### config.mk
export PLATFORM = asap7
export DESIGN_NAME = loop_sram_ctrl
export DESIGN_NICKNAME = d
export VERILOG_FILES = /design/src/rtl/loop_pkg.sv /design/src/rtl/loop_mix_sat.sv /design/src/rtl/loop_sram_ctrl.sv
export SDC_FILE = /design/constraint.sdc
export NUM_CORES = 1
export LEC_CHECK = 0
export ABC_CLOCK_PERIOD_IN_PS = 960
export BUFFER_PORTS_ARGS = -buffer_cell BUFx2_ASAP7_75t_R
export CAP_MARGIN = 20
export CORE_ASPECT_RATIO = 0.5
export CORE_MARGIN = 3
export CORE_UTILIZATION = 60
export CORNER = BC
export CTS_BUF_LIST = BUFx8_ASAP7_75t_R
export DETAILED_ROUTE_END_ITERATION = 10
export PLACE_DENSITY_LB_ADDON = 0.12
export RECOVER_POWER = 25
export SLEW_MARGIN = 5
export SYNTH_ARGS = -nofsm -noshare
export SYNTH_HDL_FRONTEND = slang
export SYNTH_SLANG_ARGS = --single-unit
### constraint.sdc
# times in ps, capacitances in fF
create_clock -name i_clk -period 960 [get_ports i_clk]
set_input_delay 0 -clock i_clk [delete_from_list [all_inputs] [get_ports i_clk]]
set_output_delay 0 -clock i_clk [all_outputs]
set_load 1 [all_outputs]
### src/rtl/loop_pkg.sv
// Shared types and defaults for the loop SRAM sequencer.
package loop_pkg;

  localparam int unsigned             LOOP_ADDR_W = 20;
  localparam logic [LOOP_ADDR_W-1:0]  LOOP_MAX    = 20'hFFFFF;
  localparam int unsigned             SAMPLE_W    = 16;

  typedef enum logic [1:0] {
    IDLE    = 2'd0,
    REC     = 2'd1,
    PLAY    = 2'd2,
    OVERDUB = 2'd3
  } loop_state_e;

  typedef enum logic [1:0] {
    A_IDLE = 2'd0,
    A_RD   = 2'd1,
    A_CAP  = 2'd2,
    A_WR   = 2'd3
  } acc_state_e;

endpackage

### src/rtl/loop_mix_sat.sv
// 16-bit signed saturating adder for overdub mixing; only built when LOOP_OVERDUB_EN is defined.
`ifdef LOOP_OVERDUB_EN
module loop_mix_sat
  import loop_pkg::*;
(
  input  logic [SAMPLE_W-1:0] i_a,
  input  logic [SAMPLE_W-1:0] i_b,
  output logic [SAMPLE_W-1:0] o_sum_c
);

  logic [SAMPLE_W:0] w_sum;

  // One guard bit; overflow shows as disagreement between the top two bits.
  always_comb begin
    w_sum   = {i_a[SAMPLE_W-1], i_a} + {i_b[SAMPLE_W-1], i_b};
    o_sum_c = w_sum[SAMPLE_W-1:0];
    if (w_sum[SAMPLE_W] != w_sum[SAMPLE_W-1]) begin
      o_sum_c = w_sum[SAMPLE_W] ? {1'b1, {(SAMPLE_W-1){1'b0}}} : {1'b0, {(SAMPLE_W-1){1'b1}}};
    end
  end

endmodule
`endif

### src/rtl/loop_sram_ctrl.sv
// Looper sequencer: records one sample per frame into external SRAM, then replays it as a loop.
// Define LOOP_OVERDUB_EN to add the OVERDUB state (read, saturating mix, write back).
module loop_sram_ctrl #(
  parameter int unsigned             LOOP_ADDR_W = loop_pkg::LOOP_ADDR_W,
  parameter logic [LOOP_ADDR_W-1:0]  LOOP_MAX    = LOOP_ADDR_W'(loop_pkg::LOOP_MAX)
) (
  input  logic                          i_clk,
  input  logic                          i_rst_n,
  input  logic                          i_sample_valid,
  input  logic [loop_pkg::SAMPLE_W-1:0] i_sample,
  input  logic                          i_key,
  input  logic                          i_clear,
  output logic [loop_pkg::SAMPLE_W-1:0] o_play_sample,
  output logic                          o_play_valid,
  output logic [1:0]                    o_state,
  output logic [LOOP_ADDR_W-1:0]        o_loop_len,
  output logic                          o_overrun,
  output logic [LOOP_ADDR_W-1:0]        o_SRAM_ADDR,
  output logic [loop_pkg::SAMPLE_W-1:0] o_sram_wdata,
  output logic                          o_sram_dq_oe,
  input  logic [loop_pkg::SAMPLE_W-1:0] i_sram_rdata,
  output logic                          o_SRAM_WE_N,
  output logic                          o_SRAM_OE_N,
  output logic                          o_SRAM_CE_N,
  output logic                          o_SRAM_LB_N,
  output logic                          o_SRAM_UB_N
);
  import loop_pkg::*;

  loop_state_e              r_state, w_state_nxt, r_kind;
  acc_state_e               r_acc, w_acc_nxt;
  logic [LOOP_ADDR_W-1:0]   r_wp, r_rp, r_len, r_addr;
  logic [LOOP_ADDR_W-1:0]   w_wp_nxt, w_rp_nxt, w_len_nxt, w_wp_inc, w_rp_inc;
  logic [SAMPLE_W-1:0]      r_play_sample, r_wdata, w_ovd_wdata;
  logic                     r_play_valid, r_overrun, r_dq_oe, r_we_n, r_oe_n;
  logic                     w_accept, w_drop, w_idle_strobe, w_wr_done, w_cap_done;

`ifdef LOOP_OVERDUB_EN
  logic [SAMPLE_W-1:0] r_ovd_sample;

  always_ff @(posedge i_clk or negedge i_rst_n) begin
    if (!i_rst_n)      r_ovd_sample <= '0;
    else if (w_accept) r_ovd_sample <= i_sample;
  end

  loop_mix_sat u_mix (
    .i_a     (i_sram_rdata),
    .i_b     (r_ovd_sample),
    .o_sum_c (w_ovd_wdata)
  );
`else
  assign w_ovd_wdata = i_sram_rdata;
`endif

  assign w_accept      = i_sample_valid && (r_acc == A_IDLE) && (r_state != IDLE);
  assign w_idle_strobe = i_sample_valid && (r_acc == A_IDLE) && (r_state == IDLE);
  assign w_drop        = i_sample_valid && (r_acc != A_IDLE);
  assign w_wr_done     = (r_acc == A_WR) && (r_kind == REC);
  assign w_cap_done    = (r_acc == A_CAP);
  assign w_wp_inc      = r_wp + LOOP_ADDR_W'(1);
  assign w_rp_inc      = r_rp + LOOP_ADDR_W'(1);

  // Access sequencer: one pass per accepted strobe, kind fixed at strobe time.
  always_comb begin
    w_acc_nxt = r_acc;
    case (r_acc)
      A_IDLE: if (w_accept) w_acc_nxt = (r_state == REC) ? A_WR : A_RD;
      A_RD:   w_acc_nxt = A_CAP;
      A_CAP:  w_acc_nxt = (r_kind == OVERDUB) ? A_WR : A_IDLE;
      A_WR:   w_acc_nxt = A_IDLE;
    endcase
  end

  // Looper state and pointers; clear overrides key, key overrides auto-stop.
  always_comb begin
    w_state_nxt = r_state;
    w_wp_nxt    = r_wp;
    w_rp_nxt    = r_rp;
    w_len_nxt   = r_len;
    if (w_wr_done) w_wp_nxt = w_wp_inc;
    if (w_cap_done) w_rp_nxt = (w_rp_inc == r_len) ? '0 : w_rp_inc;
    if (w_wr_done && (r_state == REC) && (w_wp_inc == LOOP_MAX)) begin
      w_state_nxt = PLAY;
      w_len_nxt   = LOOP_MAX;
      w_rp_nxt    = '0;
    end
    if (i_key) begin
      case (r_state)
        IDLE: begin
          w_state_nxt = REC;
          w_wp_nxt    = '0;
        end
        REC: begin
          if (r_wp == '0) begin
            w_state_nxt = IDLE;
            w_len_nxt   = '0;
          end else begin
            w_state_nxt = PLAY;
            w_len_nxt   = r_wp;
            w_rp_nxt    = '0;
          end
        end
        PLAY: begin
`ifdef LOOP_OVERDUB_EN
          w_state_nxt = OVERDUB;
`endif
        end
        OVERDUB: w_state_nxt = PLAY;
      endcase
    end
    if (i_clear) begin
      w_state_nxt = IDLE;
      w_len_nxt   = '0;
      w_wp_nxt    = '0;
      w_rp_nxt    = '0;
    end
  end

  // SRAM strobes are registered from the next access state so they align with it.
  always_ff @(posedge i_clk or negedge i_rst_n) begin
    if (!i_rst_n) begin
      r_state       <= IDLE;
      r_acc         <= A_IDLE;
      r_kind        <= IDLE;
      r_wp          <= '0;
      r_rp          <= '0;
      r_len         <= '0;
      r_addr        <= '0;
      r_wdata       <= '0;
      r_dq_oe       <= 1'b0;
      r_we_n        <= 1'b1;
      r_oe_n        <= 1'b1;
      r_play_sample <= '0;
      r_play_valid  <= 1'b0;
      r_overrun     <= 1'b0;
    end else begin
      r_state      <= w_state_nxt;
      r_acc        <= w_acc_nxt;
      r_wp         <= w_wp_nxt;
      r_rp         <= w_rp_nxt;
      r_len        <= w_len_nxt;
      r_we_n       <= (w_acc_nxt != A_WR);
      r_oe_n       <= !((w_acc_nxt == A_RD) || (w_acc_nxt == A_CAP));
      r_dq_oe      <= (w_acc_nxt == A_WR);
      r_play_valid <= w_cap_done;
      r_overrun    <= w_drop;
      if (w_accept) begin
        r_kind  <= r_state;
        r_addr  <= (r_state == REC) ? r_wp : r_rp;
        r_wdata <= i_sample;
      end
      if (w_cap_done && (r_kind == OVERDUB)) r_wdata <= w_ovd_wdata;
      if (w_cap_done)         r_play_sample <= i_sram_rdata;
      else if (w_idle_strobe) r_play_sample <= '0;
    end
  end

  assign o_play_sample = r_play_sample;
  assign o_play_valid  = r_play_valid;
  assign o_state       = r_state;
  assign o_loop_len    = r_len;
  assign o_overrun     = r_overrun;
  assign o_SRAM_ADDR   = r_addr;
  assign o_sram_wdata  = r_wdata;
  assign o_sram_dq_oe  = r_dq_oe;
  assign o_SRAM_WE_N   = r_we_n;
  assign o_SRAM_OE_N   = r_oe_n;
  assign o_SRAM_CE_N   = 1'b0;
  assign o_SRAM_LB_N   = 1'b0;
  assign o_SRAM_UB_N   = 1'b0;

endmodule

# Word-level counts from Yosys, hierarchy flattened
# Cells that the tools add are included.
[op_classes] n_addsub=2 multipliers=0 div_mod_pow=0 n_lt_le_gt_ge=0 eq_ne=13 shifts=0 muxes=30 n_bitwise=0 n_reduce_logical=17
[ops] op="20-bit two-way mux" count=17
[ops] op="16-bit two-way mux" count=4
[ops] op="20-bit by 1-bit adder with 20-bit output (second input constant)" count=2
[ops] op="20-bit == test" count=1
[ops] op="20-bit == test (second input constant)" count=1
[ops] op="20-bit zero test" count=1
[ops] op="2-bit two-way mux" count=7
[ops] op="2-bit == test (second input constant)" count=6
[ops] op="2-bit by 1-bit == test with 1-bit output (second input constant)" count=4
[ops] op="1-bit logical AND" count=8
[ops] op="2-bit case mux with 4 select lines" count=1
[ops] op="2-bit nonzero test" count=4
[ops] op="2-bit case mux with 3 select lines" count=1
[ops] op="2-bit zero test" count=2
[ops] op="2-bit != test (second input constant)" count=1
[ops] op="1-bit zero test" count=1
[ops] op="1-bit logical OR" count=1
[word_totals] regBits=123 latch_bits=0 ramBits=0 romBits=0 in_bits=37 out_inout_bits=82 memories=0

# Longest topological paths before layout
[logic_depth] word_depth=9 depth_mapped=11

# Worst setup path after synthesis
# No wires, ideal clock.
[synth_timing] kind="flip-flop to flip-flop" start="reg r_rp[0]" end="reg r_rp[17]" arrival_ps=317.2 setup_slack_ps=637.6 stages_incl_launch_ff=11 n_path_buf=2 cell_sequence="DFFASRHQNx1 -> OR4x2 -> BUFx4f -> OR2x2 -> OR4x1 -> XOR2x2 -> XNOR2x2 -> OR5x2 -> BUFx6f -> OA211x2 -> AO21x2"
[synth_between] elab_chain_len=9
[synth_lines] item="start: declaration" line_no="loop_sram_ctrl.sv:32" text="logic [LOOP_ADDR_W-1:0] r_wp, r_rp, r_len, r_addr;"
[synth_lines] item="start signal: assignment" line_no="loop_sram_ctrl.sv:140" text="r_rp <= w_rp_nxt;"
[synth_lines] item="20-bit by 1-bit adder with 20-bit output (*)" line_no="loop_sram_ctrl.sv:61" text="assign w_rp_inc = r_rp + LOOP_ADDR_W'(1);"
[synth_lines] item="20-bit == test" line_no="loop_sram_ctrl.sv:81" text="if (w_cap_done) w_rp_nxt = (w_rp_inc == r_len) ? '0 : w_rp_inc;"
[synth_lines] item="20-bit two-way mux (*) (2 in a row)" line_no="loop_sram_ctrl.sv:81"
[synth_lines] item="20-bit two-way mux (*)" line_no="loop_sram_ctrl.sv:82" text="if (w_wr_done && (r_state == REC) && (w_wp_inc == LOOP_MAX)) begin"
[synth_lines] item="20-bit two-way mux" line_no="loop_sram_ctrl.sv:94" text="if (r_wp == '0) begin"
[synth_lines] item="20-bit two-way mux" line_no="loop_sram_ctrl.sv:88" text="case (r_state)"
[synth_lines] item="20-bit two-way mux (*)" line_no="loop_sram_ctrl.sv:87" text="if (i_key) begin"
[synth_lines] item="20-bit two-way mux (*)" line_no="loop_sram_ctrl.sv:111" text="if (i_clear) begin"
[synth_lines] item="named net w_rp_nxt[17]" line_no="loop_sram_ctrl.sv:33" text="logic [LOOP_ADDR_W-1:0] w_wp_nxt, w_rp_nxt, w_len_nxt, w_wp_inc, w_rp_inc;"
# Mark *: on every way through the listed nets, which the timed path passes. The rest lies on a longest branch.
# A chain may end at the register's enable or synchronous reset.

# Worst setup path in the final report
[layout_timing] start="reg r_state[0], in the netlist o_state[0]" end="reg r_rp[5]"
[layout_between] elab_chain_len=8
[layout_lines] item="start: declaration" line_no="loop_sram_ctrl.sv:30" text="loop_state_e r_state, w_state_nxt, r_kind;"
[layout_lines] item="start signal: assignment" line_no="loop_sram_ctrl.sv:137" text="r_state <= w_state_nxt;"
[layout_lines] item="2-bit by 1-bit == test with 1-bit output (*)" line_no="loop_sram_ctrl.sv:82, loop_sram_ctrl.sv:88"
[layout_lines] item="1-bit logical AND (2 in a row)" line_no="loop_sram_ctrl.sv:82"
[layout_lines] item="20-bit two-way mux" line_no="loop_sram_ctrl.sv:82"
[layout_lines] item="20-bit two-way mux" line_no="loop_sram_ctrl.sv:94"
[layout_lines] item="20-bit two-way mux" line_no="loop_sram_ctrl.sv:88"
[layout_lines] item="20-bit two-way mux (*)" line_no="loop_sram_ctrl.sv:87"
[layout_lines] item="20-bit two-way mux (*)" line_no="loop_sram_ctrl.sv:111"
[layout_lines] item="named net w_rp_nxt[5]" line_no="loop_sram_ctrl.sv:33"
# Marks and branches as above.

==> results.cfg <==
[run_status]
outcome = finished clean

[power_and_ir_drop]
switching_share_pct = 35.5
power.leakage_nw = 64.4
seq_power_share_pct = 34.5
power_frac_clock_pct = 26.1
p_per_area_nw_per_um2 = 5340
switching_power_mw = 0.241
ir_drop_uv = 1870
comb_power_share_pct = 39.4
intPower_mw = 0.439

[timing]
final.setup.worst_slack_ps = 541
hold_viol_final = 0
tightest_slew_ps = 184
timing.fmax_mhz = 2380
final_max_slew_viol_count = 0
rsz0062_at_grt = no
finalSetupViolCount = 0
slew_headroom_pct = 42.4
finClkSkew_ps = 4.00
post-route-period-util_pct = 43.7
min_period_ps = 419
tns_ps = 0

[placed_design]
place_congestion = 0.590
numPortBuffers = 115
dp_slack_ps = 553
place_hpwl_um = 1930

[layout]
fin_nets = 1109
antennaDiodeCount = 0
area.sequential_um2 = 46.6
fillers = 810
final_layout_size_suffix_gt1_share_pct = 37.4
multi_input_comb_area_um2 = 48.6
syn_to_final_growth_pct = 20.2

[critical_path]
cp_slowest_cell = AND3x1
cpPeakStageDelay_ps = 73
path_class = flip-flop to flip-flop
path_cells = INVx1, NAND2x1, OR5x1, AO21x1, OR4x1, AND3x1, OA211x2, AO21x2
cp_data_arrival_time_ps = 462
start_kind = flip-flop
endpoint_kind = flip-flop
path_max_fanout = 36
required_ps = 1003

[clock_tree]
cts_tree = done
cts_buffer_depth = 2
numCtsBuffers = 17
htreeDepth = 4
cts_sinks = 123
clock_latency_ps = 49
clock_tree.root_cell = BUFx8
postCtsSetupRepairBufs = 0
clkTransAtPathRegs_ps = 12

[detailed_routing]
num_vias = 8688
drtPass1Iterations = 4
drc = 0
drt_iter0_markers = 289
vias_per_cell = 7.55
drt-total-wl_um = 2790
wl_per_cell_um = 2.42
ant_nets = 0

[synth]
synthesis.area_um2 = 106
ys.flop_type = DFFASRHQNx1
synthTopCellsByArea = DFFASRHQNx1 (44%), INVx1 (5.5%), OA211x2 (4.7%)
netlist_instances = 792
yosysTopAreaCellShare_pct = 44.0
ys_ff_latch = 123
synth_warnings = 1
ys_seq_area_share_pct = 44.0
async_flop_share_pct = 100
yosysUniqueCellTypes = 37
synth_area_leader_cell = DFFASRHQNx1
synth.avg_cell_area_um2 = 0.134

[grt]
first_global_vias = 7744
grt_pass1_wl_um = 4280
grt_usage_pct = 8.68
grt_overflow = 0
grt_max_degree = 52

[die]
coreArea_um2 = 167
dieArea_um2 = 382
io_pins = 119
fp.dieW_um = 24.8
start_util_pct = 63.5
rows = 33
die_y_um = 15.4

[job]
maxCapViolations = 0

[worst_hold_path]
hold_class = input port to flip-flop
synthesized netlist by cell type, types with 13 or more instances:
library cell and instances:
INVx1 133, DFFASRHQNx1 123, AO21x1 55, BUFx2 54, NAND2x1 48, OA211x2 43, AND2x2 38, AND3x1 38
OA21x2 34, OR3x1 31, NOR2x1 27, AOI21x1 23, XNOR2x2 21, AO32x1 17, OR2x2 16, AND4x1 13
metrics by stage:
step	utilization [%]	instances	total power, mW	cell area [um^2]	hold WS, ps
final	76.3	1151	0.680	127	1.34
after floorplan	-	916	0.407	111	-25.8
after global routing	76.3	1151	0.704	127	1.66
after global placement	70.1	1038	0.475	117	15.1
after detailed placement	70.1	1038	0.478	117	15.2
after CTS	76.4	1151	0.678	127	0.165
flip-flops by register name, summed over array words and instances, names as in the netlist:
signal	count
o_SRAM_ADDR	20
o_SRAM_OE_N	1
o_SRAM_WE_N	1
o_loop_len	20
o_overrun	1
o_play_sample	16
o_play_valid	1
o_sram_dq_oe	1
o_sram_wdata	16
o_state	2
r_acc	2
r_kind	2
r_rp	20
r_wp	20
critical path: cells and delay by family (launching register included):
kind / cells / cell delay [ps]
simple gates: 4 / 221
compound gates: 3 / 97
flops: 1 / 55
buf+inv: 1 / 28
power groups by stage:
stage          sequential, mW  clock [mW]  combinational [mW]
2_1_floorplan           0.232           0               0.174
3_3_place_gp            0.236           0               0.239
3_5_place_dp            0.237           0               0.240
4_1_cts                 0.234       0.178               0.266
5_1_grt                 0.237       0.185               0.283
6_report                0.234       0.178               0.268
metal layers:
layer  track usage [%]  vias to the layer above  routed length, um
M1                   -                     3083                  -
M2                20.3                     4669                932
M3                16.6                      841               1310
M4                3.43                       91                456
M5                1.99                        4                 86
M6                   0                        0                  0
M7                   0                        -                  0
final timing paths:
kind                                startpoint          endpoint  slack (ps)  depth (start not counted)
min in group asynchronous              i_rst_n  o_play_sample[3]          23                          5
worst max register to register      o_state[0]           r_rp[5]         541                          8
worst min register to register      o_state[0]         r_kind[0]          45                          1
worst min-delay path            i_sample_valid         o_overrun           1                          5
worst max-delay path                o_state[0]           r_rp[5]         541                          8
max in group asynchronous              i_rst_n          r_rp[14]         801                          6
what timing repair did:
action / in CTS / in global routing
hold buffers: 81 / 0
gates resized for setup: 0 / 0
endpoints found under the hold margin: 126 / 0
layout by cell type, fill, tap and decap left out, types with 3 or more instances in the layout:
| cell type | count |
|---|---|
| BUFx2 | 197 |
| INVx4 | 3 |
| BUFx8 | 18 |
| AND5x1 | 9 |
| DFFASRHQNx1 | 123 |
| NOR2x1 | 27 |
| OA211x2 | 43 |
| XOR2x2 | 10 |
| OR2x2 | 16 |
| OR4x1 | 11 |
| AO32x1 | 17 |
| AND4x2 | 5 |
| INVx5 | 4 |
| AND2x2 | 38 |
| AND3x1 | 38 |
| NAND2x1 | 48 |
| OAI21x1 | 10 |
| AO21x1 | 55 |
| OR4x2 | 3 |
| TIELOx1 | 3 |
| XNOR2x2 | 21 |
| OR5x1 | 8 |
| OA21x2 | 34 |
| TIEHIx1 | 123 |
| AOI21x1 | 23 |
| AO21x2 | 3 |
| INVx2 | 3 |
| AND4x1 | 13 |
| OR3x1 | 31 |
| INVx1 | 134 |
cells by family (layout without fill, tap and decap cells):
family,after synthesis,after routing,share of synthesized area (%)
simple gates,253,253,22.2
buf+inv,194,363,10.1
compound gates,188,188,18.8
flops,123,123,44.0
xor+xnor,32,32,4.86
other cells,2,126,0.0825
layout make-up:
type	count	share of cell area [%]
tap	66	1.51
clock buffer	18	2.47
clock inverter	14	1.06
sequential	123	36.6
timing repair buffer	198	11.3
inverter	133	4.56
multi-input combinational	473	38.1
tie	126	4.32
Power figures use the tool's default switching activity.
